[config.mk]
export PLATFORM = ihp-sg13g2
export DESIGN_NAME = imm_gen_pipe_flat
export DESIGN_NICKNAME = d
export VERILOG_FILES = /design/src/rtl/imm_gen_pkg.sv /design/src/rtl/imm_gen_pipe_if.sv /design/src/rtl/imm_decode.sv /design/src/rtl/imm_gen_pipe.sv /design/src/flat_wrapper.sv
export SDC_FILE = /design/constraint.sdc
export NUM_CORES = 1
export LEC_CHECK = 0
export BUFFER_PORTS_ARGS = -buffer_cell sg13g2_buf_2
export CAP_MARGIN = 30
export CORE_MARGIN = 25
export CORE_UTILIZATION = 60
export CTS_CLUSTER_DIAMETER = 30
export DETAILED_ROUTE_END_ITERATION = 8
export PLACE_DENSITY_LB_ADDON = 0.3
export SLEW_MARGIN = 0
export SYNTH_ARGS = -nofsm -noshare
export SYNTH_HDL_FRONTEND = slang
export SYNTH_SLANG_ARGS = --single-unit
[constraint.sdc]
create_clock -name clk -period 4.03 [get_ports clk]
set_clock_uncertainty 0.15 [all_clocks]
set_input_delay 0.403 -clock clk [delete_from_list [all_inputs] [get_ports clk]]
set_output_delay 0.403 -clock clk [all_outputs]
set_load 0.005 [all_outputs]
[src/rtl/imm_gen_pkg.sv]
// Shared definitions for the pipelined RISC-V immediate generator:
// opcode constants, immediate format codes, skid-buffer state encoding.
package imm_gen_pkg;

    localparam int unsigned INSTR_W = 32;
    localparam int unsigned OPC_W   = 7;

    localparam logic [OPC_W-1:0] OP_LOAD   = 7'h03;
    localparam logic [OPC_W-1:0] OP_IMM    = 7'h13;
    localparam logic [OPC_W-1:0] OP_IMM32  = 7'h1B;
    localparam logic [OPC_W-1:0] OP_JALR   = 7'h67;
    localparam logic [OPC_W-1:0] OP_STORE  = 7'h23;
    localparam logic [OPC_W-1:0] OP_BRANCH = 7'h63;
    localparam logic [OPC_W-1:0] OP_LUI    = 7'h37;
    localparam logic [OPC_W-1:0] OP_AUIPC  = 7'h17;
    localparam logic [OPC_W-1:0] OP_JAL    = 7'h6F;
    localparam logic [OPC_W-1:0] OP_OP     = 7'h33;
    localparam logic [OPC_W-1:0] OP_SYSTEM = 7'h73;

    typedef enum logic [2:0] {
        FMT_NONE     = 3'd0,
        FMT_I        = 3'd1,
        FMT_S        = 3'd2,
        FMT_B        = 3'd3,
        FMT_U        = 3'd4,
        FMT_J        = 3'd5,
        FMT_R        = 3'd6,
        FMT_CSR_UIMM = 3'd7
    } imm_fmt_e;

    typedef enum logic [1:0] {
        SKID_EMPTY = 2'd0,
        SKID_ONE   = 2'd1,
        SKID_FULL  = 2'd2
    } skid_state_e;

    // Decode side-band carried alongside the immediate
    typedef struct packed {
        imm_fmt_e fmt;
        logic     illegal;
    } imm_meta_t;

    localparam imm_meta_t META_RST = '{fmt: FMT_NONE, illegal: 1'b0};

endpackage

[src/rtl/imm_gen_pipe_if.sv]
// Handshake bundle of the immediate generator: instruction in, immediate out.
// slave = generator side, master = producer/consumer side.
interface imm_gen_pipe_if
    import imm_gen_pkg::*;
#(
    parameter int unsigned XLEN = 32
) ();

    logic               in_valid_i;
    logic               in_ready_o;
    logic [INSTR_W-1:0] instr_i;
    logic               out_valid_o;
    logic               out_ready_i;
    logic [XLEN-1:0]    imm_o;
    imm_fmt_e           imm_fmt_o;
    logic               illegal_o;

    modport slave (
        input  in_valid_i,
        input  instr_i,
        input  out_ready_i,
        output in_ready_o,
        output out_valid_o,
        output imm_o,
        output imm_fmt_o,
        output illegal_o
    );

    modport master (
        output in_valid_i,
        output instr_i,
        output out_ready_i,
        input  in_ready_o,
        input  out_valid_o,
        input  imm_o,
        input  imm_fmt_o,
        input  illegal_o
    );

endinterface

[src/rtl/imm_decode.sv]
// Combinational opcode -> {immediate, format, illegal} decoder.
// Optional: define IMM_GEN_CSR_UIMM_EN to decode CSR*I zero-extended uimm
// and I-format SYSTEM immediates; otherwise SYSTEM is reported illegal.
module imm_decode
    import imm_gen_pkg::*;
#(
    parameter int unsigned XLEN = 32
) (
    input  logic [INSTR_W-1:0] i_instr,
    output logic [XLEN-1:0]    o_imm,
    output imm_fmt_e           o_fmt,
    output logic               o_illegal
);

    logic signed [31:0] w_imm32;
    imm_fmt_e           w_fmt;
    logic               w_illegal;

    // Format selection; every format is built as a signed 32-bit value first
    always_comb begin
        w_imm32   = 32'sd0;
        w_fmt     = FMT_NONE;
        w_illegal = 1'b1;
        case (i_instr[6:0])
            OP_LOAD, OP_IMM, OP_JALR: begin
                w_imm32   = {{20{i_instr[31]}}, i_instr[31:20]};
                w_fmt     = FMT_I;
                w_illegal = 1'b0;
            end
            OP_IMM32: begin
                if (XLEN == 64) begin
                    w_imm32   = {{20{i_instr[31]}}, i_instr[31:20]};
                    w_fmt     = FMT_I;
                    w_illegal = 1'b0;
                end
            end
            OP_STORE: begin
                w_imm32   = {{20{i_instr[31]}}, i_instr[31:25], i_instr[11:7]};
                w_fmt     = FMT_S;
                w_illegal = 1'b0;
            end
            OP_BRANCH: begin
                w_imm32   = {{19{i_instr[31]}}, i_instr[31], i_instr[7],
                             i_instr[30:25], i_instr[11:8], 1'b0};
                w_fmt     = FMT_B;
                w_illegal = 1'b0;
            end
            OP_LUI, OP_AUIPC: begin
                w_imm32   = {i_instr[31:12], 12'b0};
                w_fmt     = FMT_U;
                w_illegal = 1'b0;
            end
            OP_JAL: begin
                w_imm32   = {{11{i_instr[31]}}, i_instr[31], i_instr[19:12],
                             i_instr[20], i_instr[30:21], 1'b0};
                w_fmt     = FMT_J;
                w_illegal = 1'b0;
            end
            OP_OP: begin
                w_fmt     = FMT_R;
                w_illegal = 1'b0;
            end
            OP_SYSTEM: begin
`ifdef IMM_GEN_CSR_UIMM_EN
                if (i_instr[14]) begin
                    w_imm32 = {27'b0, i_instr[19:15]};
                    w_fmt   = FMT_CSR_UIMM;
                end else begin
                    w_imm32 = {{20{i_instr[31]}}, i_instr[31:20]};
                    w_fmt   = FMT_I;
                end
                w_illegal = 1'b0;
`else
                w_fmt     = FMT_NONE;
                w_illegal = 1'b1;
`endif
            end
            default: begin
                w_fmt     = FMT_NONE;
                w_illegal = 1'b1;
            end
        endcase
    end

    // Signed size cast sign-extends to 64 bits when XLEN=64
    assign o_imm     = XLEN'(w_imm32);
    assign o_fmt     = w_fmt;
    assign o_illegal = w_illegal;

endmodule

[src/rtl/imm_gen_pipe.sv]
// Pipelined immediate generator: decoder followed by a main register and an
// optional skid register behind valid/ready handshakes.
// SKID_EN=1: 2-entry skid, in_ready_o from a flop. SKID_EN=0: single register.
// Optional feature macro (decoder): IMM_GEN_CSR_UIMM_EN.
module imm_gen_pipe
    import imm_gen_pkg::*;
#(
    parameter int unsigned XLEN    = 32,
    parameter bit          SKID_EN = 1'b1
) (
    input  logic          clk,
    input  logic          rst,
    input  logic          flush_i,
    imm_gen_pipe_if.slave bus
);

    logic [XLEN-1:0] w_dec_imm;
    imm_meta_t       w_dec_meta;
    imm_fmt_e        w_dec_fmt;
    logic            w_dec_illegal;

    skid_state_e     r_state;
    skid_state_e     w_state_nxt;
    logic            r_out_valid;
    logic            r_in_ready;
    logic [XLEN-1:0] r_main_imm;
    imm_meta_t       r_main_meta;
    logic [XLEN-1:0] r_skid_imm;
    imm_meta_t       r_skid_meta;

    logic            w_in_ready;
    logic            w_acc;
    logic            w_deq;
    logic            w_main_ld;
    logic            w_main_shift;
    logic            w_skid_ld;

    imm_decode #(
        .XLEN (XLEN)
    ) u_decode (
        .i_instr   (bus.instr_i),
        .o_imm     (w_dec_imm),
        .o_fmt     (w_dec_fmt),
        .o_illegal (w_dec_illegal)
    );

    assign w_dec_meta = '{fmt: w_dec_fmt, illegal: w_dec_illegal};

    // Without the skid register, ready must look through to the consumer
    assign w_in_ready = SKID_EN ? r_in_ready : (!r_out_valid || bus.out_ready_i);
    assign w_acc      = bus.in_valid_i && w_in_ready;
    assign w_deq      = r_out_valid && bus.out_ready_i;

    // State register
    always_ff @(posedge clk) begin
        if (rst) begin
            r_state <= SKID_EMPTY;
        end else begin
            r_state <= w_state_nxt;
        end
    end

    // Next-state and data-move strobes; flush wins over any accept
    always_comb begin
        w_state_nxt  = r_state;
        w_main_ld    = 1'b0;
        w_main_shift = 1'b0;
        w_skid_ld    = 1'b0;
        if (flush_i) begin
            w_state_nxt = SKID_EMPTY;
        end else begin
            case (r_state)
                SKID_EMPTY: begin
                    if (w_acc) begin
                        w_state_nxt = SKID_ONE;
                        w_main_ld   = 1'b1;
                    end
                end
                SKID_ONE: begin
                    if (w_acc && w_deq) begin
                        w_main_ld   = 1'b1;
                    end else if (w_acc) begin
                        w_state_nxt = SKID_FULL;
                        w_skid_ld   = 1'b1;
                    end else if (w_deq) begin
                        w_state_nxt = SKID_EMPTY;
                    end
                end
                SKID_FULL: begin
                    if (w_deq) begin
                        w_state_nxt  = SKID_ONE;
                        w_main_shift = 1'b1;
                    end
                end
                default: begin
                    w_state_nxt = SKID_EMPTY;
                end
            endcase
        end
    end

    // Output/skid registers; reset and flush return everything to idle values
    always_ff @(posedge clk) begin
        if (rst || flush_i) begin
            r_out_valid <= 1'b0;
            r_in_ready  <= 1'b1;
            r_main_imm  <= '0;
            r_main_meta <= META_RST;
            r_skid_imm  <= '0;
            r_skid_meta <= META_RST;
        end else begin
            r_out_valid <= (w_state_nxt != SKID_EMPTY);
            r_in_ready  <= (w_state_nxt != SKID_FULL);
            if (w_main_ld) begin
                r_main_imm  <= w_dec_imm;
                r_main_meta <= w_dec_meta;
            end else if (w_main_shift) begin
                r_main_imm  <= r_skid_imm;
                r_main_meta <= r_skid_meta;
            end
            if (w_skid_ld) begin
                r_skid_imm  <= w_dec_imm;
                r_skid_meta <= w_dec_meta;
            end
        end
    end

    assign bus.in_ready_o  = w_in_ready;
    assign bus.out_valid_o = r_out_valid;
    assign bus.imm_o       = r_main_imm;
    assign bus.imm_fmt_o   = r_main_meta.fmt;
    assign bus.illegal_o   = r_main_meta.illegal;

endmodule

[src/flat_wrapper.sv]
// flat-port wrapper written by rule: the top's interface ports become plain ports
module imm_gen_pipe_flat import imm_gen_pkg::*;
#(
    parameter int unsigned XLEN    = 32,
    parameter bit          SKID_EN = 1'b1
)
  (clk, rst, flush_i, bus_in_valid_i, bus_instr_i, bus_out_ready_i, bus_in_ready_o, bus_out_valid_o, bus_imm_o, bus_imm_fmt_o, bus_illegal_o);
  imm_gen_pipe_if #(.XLEN(XLEN)) bus_i ();
  input  logic clk;
  input  logic rst;
  input  logic flush_i;
  input wire logic [$bits(bus_i.in_valid_i)-1:0] bus_in_valid_i;
  input wire logic [$bits(bus_i.instr_i)-1:0] bus_instr_i;
  input wire logic [$bits(bus_i.out_ready_i)-1:0] bus_out_ready_i;
  output wire logic [$bits(bus_i.in_ready_o)-1:0] bus_in_ready_o;
  output wire logic [$bits(bus_i.out_valid_o)-1:0] bus_out_valid_o;
  output wire logic [$bits(bus_i.imm_o)-1:0] bus_imm_o;
  output wire logic [$bits(bus_i.imm_fmt_o)-1:0] bus_imm_fmt_o;
  output wire logic [$bits(bus_i.illegal_o)-1:0] bus_illegal_o;
  assign bus_i.in_valid_i = bus_in_valid_i;
  assign bus_i.instr_i = bus_instr_i;
  assign bus_i.out_ready_i = bus_out_ready_i;
  assign bus_in_ready_o = bus_i.in_ready_o;
  assign bus_out_valid_o = bus_i.out_valid_o;
  assign bus_imm_o = bus_i.imm_o;
  assign bus_imm_fmt_o = bus_i.imm_fmt_o;
  assign bus_illegal_o = bus_i.illegal_o;
  imm_gen_pipe #(.XLEN(XLEN), .SKID_EN(SKID_EN)) u_core (.clk(clk), .rst(rst), .flush_i(flush_i), .bus(bus_i));
endmodule
==> qor.csv, run 1 <==
metric;value;unit
clock-root-buffer;buf_4;
crit_slowest_cell;nor3_1;
max_freq;605.3;MHz
destination_of_the_worst_register_to_register_timing_path;u_core.r_skid_meta[0]$_SDFFE_PP0P_;
vdd_ir_drop_max;2079;uV
crit_path_cell_trace;buf_2 -> buf_1 -> or2_2 -> nor3_1 -> nand2b_1 -> buf_1 -> nand3_1 -> nand3_1;
clk_latency;330;ps
netlist_top_cells_area;dfrbpq_1 (53%), o21ai_1 (7.1%), a21oi_1 (5.6%);
syn_area_per_cell;16.10;sq um
postCtsResizedCells;0;
reg2reg_slack;2420;ps
wire_length_of_the_first_global_routing_pass;24.47;mm
cap_violations;0;
clkSlewWorstSetupHoldPaths;30;ps
grt_overflow;0;
violated_checks;fanout limit;
r2r_cells;7;
run_status;complete, but fails checks;
worstPathMaxFanout;8;
finalHoldViolCount;0;
fraction_of_the_yosys_area_taken_by_sequential_cells;52.68;%
synth.largest_area_cell;dfrbpq_1;
post_route_cells_drive_above_1_share;16.10;%
place_area;0.008261;sq mm
routed_wirelength;15.18;mm
cts.sink_count;76;
worst_ep_required_time;4080;ps
number_of_global_route_vias_before_repair;3782;
drv_slew;0;
setup_violating_endpoint_count_in_the_final_report;0;
tap-cell-count;0;
all_layer_gr_usage;8.394;%
synthFlopType;dfrbpq_1;
synth.top_cell.area_share;52.68;%
grt_setup_unrepaired;false;
synth_common_cells;dfrbpq_1 (76), o21ai_1 (55), a21oi_1 (44);
drcViolationCount;0;
clock_tree_from_tritoncts;done;
routed.top_layer;Metal5;
mappedNetlistArea;0.007069;sq mm
fp.dieH;158.5;microns
placementRows;28;
cts-htree-levels;4;
detail-route-antenna-nets;0;
diodes;0;
postSynthCellCount;439;
max_slew.worst_pin.slew;450.5;ps
timing.hold.worst_endpoint;u_core.r_state[1]$_SDFF_PP0_;
viasPerCell;6.151;
grt_start_max_net_pins;17;
die_area;0.02513;sq mm
crit_path_max_incr_delay;350;ps
cts.hold.buffers_added;0;
cts_buffers;17;
cts_buffer_depth;2;
worst_slew_margin_rel;82.03;%
detail_route.wirelength.metal2;7.783;mm
synth.most_common_cell;dfrbpq_1;
startpoint_of_the_lowest_slack_hold_path;rst;
crit-reg2reg-launch;u_core.r_state[1]$_SDFF_PP0_;
criticalPathCategory;primary input to flip-flop;
die_w;158.5;microns
top_level_ports;75;
critical_path.startpoint_type;primary input;
critical_path_at;1700;ps
detailroute.wirelength.metal3;6.532;mm
antenna_found_initial;0;
netlist-cell-type-count;32;
dp_hpwl;12.24;mm
replace_congestion;0.5324;
drt-pass1-iter-count;5;
io_buffer_count;74;
postCtsSetupBuffers;0;
ys.warnings.count;1;
wl_per_cell;24.68;microns
detailroute.via_count;3783;
end_kind;flip-flop;
initial_utilization;61.84;%
nNetsFinal;650;
fin_tns_setup;0;ps
static_leakage_power;0.2144;uW
detailroute.wirelength.metal4;839;microns
power.density;185.0;mW/mm^2
holdPathStages;2;
area_growth_syn_to_layout;22.72;%
drt_iter0_markers;293;
timing.final.crit_share;41.00;%
placeableCoreArea;0.01143;sq mm
finalInstanceArea;0.008675;sq mm
final.min_clock_period;1652;ps
worstHoldPathType;primary input to flip-flop;
ys_ff_latch;76;
drv_fanout;1;
sequential cells by signal (all words and copies together), names as in the netlist:
name and count:
u_core.bus.illegal_o 1, u_core.bus.imm_fmt_o 3, u_core.bus.imm_o 32, u_core.bus.in_ready_o 1
u_core.bus.out_valid_o 1, u_core.r_skid_imm 32, u_core.r_skid_meta 4, u_core.r_state 2
per-layer routing:
layer,vias to the layer above,global-route usage [%]
Metal3,171,12.81
Metal4,4,0.1404
Metal5,-,0
Metal2,1697,21.63
Metal1,1911,-
cell families (layout without fill, tap and decap cells):
kind of cell,count (synthesis),after routing,share of synthesized area [%]
and+or+nand+nor,155,155,18.84
muxes,3,3,0.7958
buffers and inverters,53,154,5.879
AOI/OAI and AO/OA,151,151,21.70
DFF,76,76,52.68
other,1,76,0.1027
cell usage in the layout (no fill, tap or decap), drive strengths merged, types with 17 or more instances in the layout:
cell type and n:
nand2 29, buf 130, o21ai 55, inv 24
a221oi 17, nor3 22, nand3 22, and2 25
tiehi 76, dfrbpq 76, nor2 36, a21oi 46
a22oi 32
power by group:
group	internal (uW)	switching, uW
sequential	1030	2.65
combinational	25.8	51.9
clock	302	196
worst max path at each step:
stage                                             from  depth (start not counted)                            endpoint  slack [ps]
final                                   bus_instr_i[6]                          8   u_core.bus.imm_o[13]$_SDFFE_PP0P_        2380
after global routing      u_core.r_state[1]$_SDFF_PP0_                          7  u_core.r_skid_meta[0]$_SDFFE_PP0P_        2260
after CTS                 u_core.r_state[1]$_SDFF_PP0_                          7  u_core.r_skid_meta[0]$_SDFFE_PP0P_        2420
after detailed placement                bus_instr_i[6]                          8   u_core.bus.imm_o[13]$_SDFFE_PP0P_        2060
after global placement                  bus_instr_i[6]                          8   u_core.bus.imm_o[16]$_SDFFE_PP0P_        2150
after floorplan                         bus_instr_i[6]                          6   u_core.bus.imm_o[10]$_SDFFE_PP0P_        2520
cell type report:
| class | count | area, sq um |
|---|---|---|
| tie | 76 | 551.6 |
| inverter | 20 | 108.9 |
| clock buffer | 17 | 391.9 |
| multi-input combinational | 309 | 2923 |
| timing repair buffer | 113 | 954.4 |
| clock inverter | 4 | 21.77 |
| sequential | 76 | 3723 |
| fill | 523 | 2756 |
worst max-delay path, delay by kind of cell:
family                 cells  cell delay, ps
AND/OR/NAND/NOR            5             900
buffers and inverters      3             390
through the flow:
stage / power, uW / instances / utilization [%] / setup WS [ps] / hold WS [ps]
5_1_grt: 1655 / 615 / 75.89 / 2259 / 56.34
2_1_floorplan: 1086 / 514 / - / 2518 / 128.8
3_3_place_gp: 1113 / 594 / 72.27 / 2152 / 135.4
6_report: 1605 / 615 / 75.89 / 2378 / 74.62
3_5_place_dp: 1115 / 594 / 72.27 / 2062 / 141.2
4_1_cts: 1611 / 615 / 75.89 / 2418 / 54.85
(Power assumes the default switching activity.)
==> run 2: changes to the inputs <==
--- a/config.mk
+++ b/config.mk
@@ -8,7 +8,7 @@
 export BUFFER_PORTS_ARGS = -buffer_cell sg13g2_buf_2
 export CAP_MARGIN = 30
 export CORE_MARGIN = 25
-export CORE_UTILIZATION = 60
+export CORE_UTILIZATION = 56
 export CTS_CLUSTER_DIAMETER = 30
 export DETAILED_ROUTE_END_ITERATION = 8
 export PLACE_DENSITY_LB_ADDON = 0.3
==> constraint.sdc (replaced) <==
create_clock -name clk -period 1.65 [get_ports clk]
set_clock_uncertainty 0.15 [all_clocks]
set_input_delay 0.165 -clock clk [delete_from_list [all_inputs] [get_ports clk]]
set_output_delay 0.165 -clock clk [all_outputs]
set_load 0.005 [all_outputs]
==> qor.csv, run 2 (same netlist as run 1, synthesis figures left out) <==
metric;value;unit;change
run_status;complete, but fails checks;;
violated_checks;fanout limit;;
top_level_ports;75;;unchanged
static_leakage_power;0.2433;uW;+13%
cts-htree-levels;4;;unchanged
power.density;429.4;mW/mm^2;+130%
placeableCoreArea;0.01226;sq mm;+7.3%
most-common-layout-cells;buf_2 (77), dfrbpq_1 (76), tiehi (76);;
worst_slew_margin_rel;82.63;%;+0.59 points
placementRows;29;;+3.6%
timing.final.crit_share;92.56;%;
clk_latency;340;ps;about the same
diodes;0;;unchanged
setup_violating_endpoint_count_in_the_final_report;0;;unchanged
drt-pass1-iter-count;4;;-1
clkSlewWorstSetupHoldPaths;30;ps;about the same
cts_buffers;17;;unchanged
max_freq;654.7;MHz;
criticalPathCategory;primary input to flip-flop;;
wire_length_of_the_first_global_routing_pass;25.85;mm;+5.6%
die_area;0.02636;sq mm;+4.9%
grt_overflow;0;;unchanged
postCtsSetupBuffers;0;;unchanged
initial_utilization;57.66;%;-4.2 points
cap_violations;0;;unchanged
nNetsFinal;691;;+6.3%
cts_buffer_depth;2;;unchanged
viasPerCell;6.145;;-0.10%
detail-route-antenna-nets;0;;unchanged
end_kind;flip-flop;;
fin_tns_setup;0;ps;unchanged
clock-root-buffer;buf_4;;
final-instance-count-excl-fill;656;;+6.7%
tap-cell-count;0;;unchanged
critical_path.startpoint_type;primary input;;
cts.sink_count;76;;unchanged
final.min_clock_period;1527;ps;
all_layer_gr_usage;8.645;%;+0.25 points
finalHoldViolCount;0;;unchanged
drt_iter0_markers;309;;+5.5%
antenna_found_initial;0;;unchanged
drv_slew;0;;unchanged
timing.final.ws_setup;122.7;ps;-2255 ps
placed_cells_incl_taps;603;;+1.5%
worstHoldPathType;primary input to flip-flop;;
grt_setup_unrepaired;false;;
routed_wirelength;16.57;mm;+9.2%
dpl_worst_slack;121.8;ps;-1940 ps
max_slew.worst_pin.slew;435.6;ps;-14.89 ps
drcViolationCount;0;;unchanged
final.hold.worst_slack;19.36;ps;-55.26 ps
post_route_cells_drive_above_1_share;15.70;%;-0.40 points
detailroute.via_count;4031;;+6.6%
fp.dieH;162.4;microns;+2.4%
final_core_utilization;75.73;%;-0.16 points
worst_ep_required_time;1700;ps;-2380 ps
area_growth_syn_to_layout;31.34;%;
wl_per_cell;25.27;microns;+2.4%
grt_start_max_net_pins;17;;unchanged
replace_congestion;0.5095;;-4.3%
reg2reg_slack;150;ps;-2270 ps
die_w;162.4;microns;+2.4%
drv_fanout;1;;unchanged
vdd_ir_drop_max;11780;uV;+470%
clock_tree_from_tritoncts;done;;
dp_hpwl;12.52;mm;+2.2%
worstPathMaxFanout;8;;unchanged
critical_path_at;1580;ps;-120 ps
number_of_global_route_vias_before_repair;3915;;+3.5%
most_common_cell_after_layout_fill_and_taps_aside;buf_2;;
io_buffer_count;74;;unchanged
==> run 2: cell count changes in the layout (fill, tap and decap cells not counted), sizes merged <==
cell         previous run  this run
dlygate4sd3             0        32
buf                   130       139
==> run 2: routing by layer <==
metal	global-route usage, %	vias up	wire length (microns)
Metal1	-	1988	-
Metal4	0.1378	3	879
Metal3	12.52	186	6820
Metal2	23.17	1854	8857
Metal5	0	-	15
==> run 2: stage by stage <==
| step | instance area, sq um | total power (uW) |
|---|---|---|
| after floorplan | 7613 | 2652 |
| after global placement | 8346 | 2727 |
| after detailed placement | 8346 | 2732 |
| after CTS | 9282 | 3998 |
| after global routing | 9284 | 4101 |
| final | 9284 | 3986 |
==> run 2: critical path: stages <==
cell	delay (ps)
dlygate4sd3_1	360
buf_2	110
nor2_1	120
nand2_1	150
nor2_1	300
buf_1	250
a221oi_1	130
==> run 2: worst paths after layout <==
kind,from,endpoint,cells after the start
min reg2reg,u_core.bus.imm_o[11]$_SDFFE_PP0P_,u_core.bus.imm_o[11]$_SDFFE_PP0P_,2
min,bus_instr_i[21],u_core.r_skid_imm[21]$_SDFFE_PP0P_,4
max,flush_i,u_core.bus.imm_fmt_o[2]$_SDFFE_PP0P_,7
max reg2reg,u_core.bus.out_valid_o$_SDFF_PP0_,u_core.bus.imm_fmt_o[1]$_SDFFE_PP0P_,6
==> run 2: timing repair <==
item                                    4_1_cts  5_1_grt
endpoints found under the setup margin        0        9
gates resized for setup                       0        1
hold endpoints to repair                     53        0
hold buffers                                 32        0
==> run 2: final cells by class <==
cell class	count	area (sq um)
Clock buffer	17	391.9
Sequential cell	76	3723
Clock inverter	4	21.77
Multi-Input combinational cell	309	2923
Tie cell	76	551.6
Timing Repair Buffer	154	1564
Inverter	20	108.9
Fill cell	533	2976
==> run 2: report_power, final <==
part / internal (uW) / total [uW] / switching (uW)
clock network: 738 / 1230 / 492
logic: 103 / 242 / 139
registers: 2510 / 2520 / 7.07
total: 3350 / 3990 / 637
==> run 3: changes to the inputs <==
--- a/config.mk
+++ b/config.mk
@@ -11,7 +11,10 @@
 export CORE_UTILIZATION = 56
 export CTS_CLUSTER_DIAMETER = 30
 export DETAILED_ROUTE_END_ITERATION = 8
+export HOLD_SLACK_MARGIN = 0.02
 export PLACE_DENSITY_LB_ADDON = 0.3
+export RECOVER_POWER = 25
+export SKIP_LAST_GASP = 1
 export SLEW_MARGIN = 0
 export SYNTH_ARGS = -nofsm -noshare
 export SYNTH_HDL_FRONTEND = slang
==> qor.csv, run 3 (same netlist as run 1, synthesis figures left out) <==
metric;value;unit;change
cts_buffers;17;;unchanged
detail-route-antenna-nets;0;;unchanged
end_kind;flip-flop;;
dpl_worst_slack;121.8;ps;unchanged
drcViolationCount;0;;unchanged
cts.sink_count;76;;unchanged
die_w;162.4;microns;unchanged
area_growth_syn_to_layout;31.78;%;
timing.final.ws_setup;114.6;ps;-8.118 ps
worstPathMaxFanout;8;;unchanged
replace_congestion;0.5095;;unchanged
max_freq;651.3;MHz;-0.53%
setup_violating_endpoint_count_in_the_final_report;0;;unchanged
initial_utilization;57.66;%;unchanged
drv_fanout;1;;unchanged
drt-pass1-iter-count;5;;+1
critical_path.startpoint_type;primary input;;
power.density;428.8;mW/mm^2;-0.12%
post_route_cells_drive_above_1_share;11.35;%;-4.4 points
most-common-layout-cells;dfrbpq_1 (76), tiehi (76), buf_1 (72);;
number_of_global_route_vias_before_repair;3943;;+0.72%
clk_latency;340;ps;about the same
crit_path_cell_trace;dlygate4sd3_1 -> buf_2 -> nor2_1 -> nand2_1 -> nor2_1 -> buf_1 -> a221oi_1;;
critical_path_at;1580;ps;about the same
cts-htree-levels;4;;unchanged
swShare;16.08;%;+0.092 points
clock_tree_from_tritoncts;done;;
final.fill_count;535;;+0.38%
drv_slew;0;;unchanged
postCtsSetupBuffers;0;;unchanged
net_switching_power;642.2;uW;+0.78%
viasPerCell;6.071;;-1.2%
fp.dieH;162.4;microns;unchanged
worst_ep_required_time;1700;ps;about the same
run_status;complete, but fails checks;;
crit_slowest_cell;dlygate4sd3_1;;
register_area;0.003723;sq mm;unchanged
tap-cell-count;0;;unchanged
final.hold.worst_slack;61.37;ps;+42.01 ps
antenna_found_initial;0;;unchanged
routed_wirelength;16.78;mm;+1.2%
power.internal;3352;uW;about the same
critPathMostFrequentCell;nor2_1;;
placeableCoreArea;0.01226;sq mm;unchanged
timing.final.crit_share;93.06;%;+0.49 points
top_level_ports;75;;unchanged
vdd_ir_drop_max;11730;uV;-0.42%
cts_buffer_depth;2;;unchanged
detailroute.via_count;4013;;-0.45%
grt_overflow;0;;unchanged
cap_violations;0;;unchanged
static_leakage_power;0.2408;uW;-1.0%
drt_iter0_markers;282;;-8.7%
max_slew.worst_pin.slew;446.2;ps;+10.60 ps
final.min_clock_period;1535;ps;+8.118 ps
share_seq_of_total_power;63.0;%;about the same
grt_start_max_net_pins;17;;unchanged
die_area;0.02636;sq mm;unchanged
place_area;0.008346;sq mm;unchanged
placed_cells_incl_taps;603;;unchanged
nNetsFinal;696;;+0.72%
worstHoldPathType;primary input to flip-flop;;
final-instance-count-excl-fill;661;;+0.76%
fin_tns_setup;0;ps;unchanged
io_buffer_count;74;;unchanged
all_layer_gr_usage;8.754;%;+0.11 points
crit_path_max_incr_delay;360;ps;about the same
combPwrFrac;6.2;%;about the same
placementRows;29;;unchanged
clock-root-buffer;buf_4;;
wl_per_cell;25.38;microns;+0.45%
violated_checks;fanout limit;;
finalHoldViolCount;0;;unchanged
criticalPathCategory;primary input to flip-flop;;
worst_slew_margin_rel;82.20;%;-0.42 points
multi_input_area;0.002923;sq mm;unchanged
dp_hpwl;12.52;mm;unchanged
diodes;0;;unchanged
grt_setup_unrepaired;false;;
clkSlewWorstSetupHoldPaths;30;ps;about the same
wire_length_of_the_first_global_routing_pass;26.16;mm;+1.2%
clock_power_share;30.9;%;about the same
finalInstanceArea;0.009315;sq mm;+0.33%
run 3: cell count changes in the layout (fill, tap and decap cells not counted), sizes merged:
cell / previous run / this run
dlygate4sd3: 32 / 37
run 3: path summary, 6_finish.rpt:
kind                            slack (ps)                               from  depth (start not counted)                                   end
worst min-delay path                    60                     bus_instr_i[5]                          5    u_core.r_skid_meta[2]$_SDFFE_PP0P_
worst max-delay path                   110                            flush_i                          7  u_core.bus.imm_fmt_o[2]$_SDFFE_PP0P_
worst max register to register         150  u_core.bus.out_valid_o$_SDFF_PP0_                          7     u_core.bus.imm_o[16]$_SDFFE_PP0P_
worst min register to register         150  u_core.bus.imm_o[11]$_SDFFE_PP0P_                          2     u_core.bus.imm_o[11]$_SDFFE_PP0P_
run 3: worst max-delay path, delay by kind of cell:
kind / cells / cell delay (ps)
simple gates: 3 / 580
compound gates: 1 / 130
buf+inv: 3 / 720
run 3: what timing repair did:
item                                   4_1_cts  5_1_grt
gates resized for setup                      0        1
hold buffers                                37        0
setup endpoints to repair                    0        9
endpoints found under the hold margin       69        0
run 3: power by group through the flow:
stage | Combinational, uW | Sequential (uW) | Clock, uW
after floorplan | 113 | 2540 | 0
final | 247 | 2520 | 1230
after global placement | 186 | 2540 | 0
after global routing | 271 | 2510 | 1320
after detailed placement | 191 | 2540 | 0
after CTS | 238 | 2510 | 1250
run 3: routing by layer:
layer	vias up	routed length (microns)	GRT usage [%]
Metal1	1997	-	-
Metal2	1841	9175	23.63
Metal3	167	6819	12.54
Metal4	8	758	0.1378
Metal5	-	23	0
run 3: layout make-up:
| cell class | instances | share of cell area [%] |
|---|---|---|
| Clock buffer | 17 | 4.207 |
| Clock inverter | 4 | 0.2337 |
| Inverter | 20 | 1.169 |
| Multi-Input combinational cell | 309 | 31.38 |
| Sequential cell | 76 | 39.97 |
| Tie cell | 76 | 5.921 |
| Timing Repair Buffer | 159 | 17.12 |
run 3: metrics by stage:
stage | power, uW | util, %
2_1_floorplan | 2652 | -
3_5_place_dp | 2732 | 68.08
3_3_place_gp | 2727 | 68.08
5_1_grt | 4106 | 75.98
6_report | 3995 | 75.98
4_1_cts | 4003 | 76.38
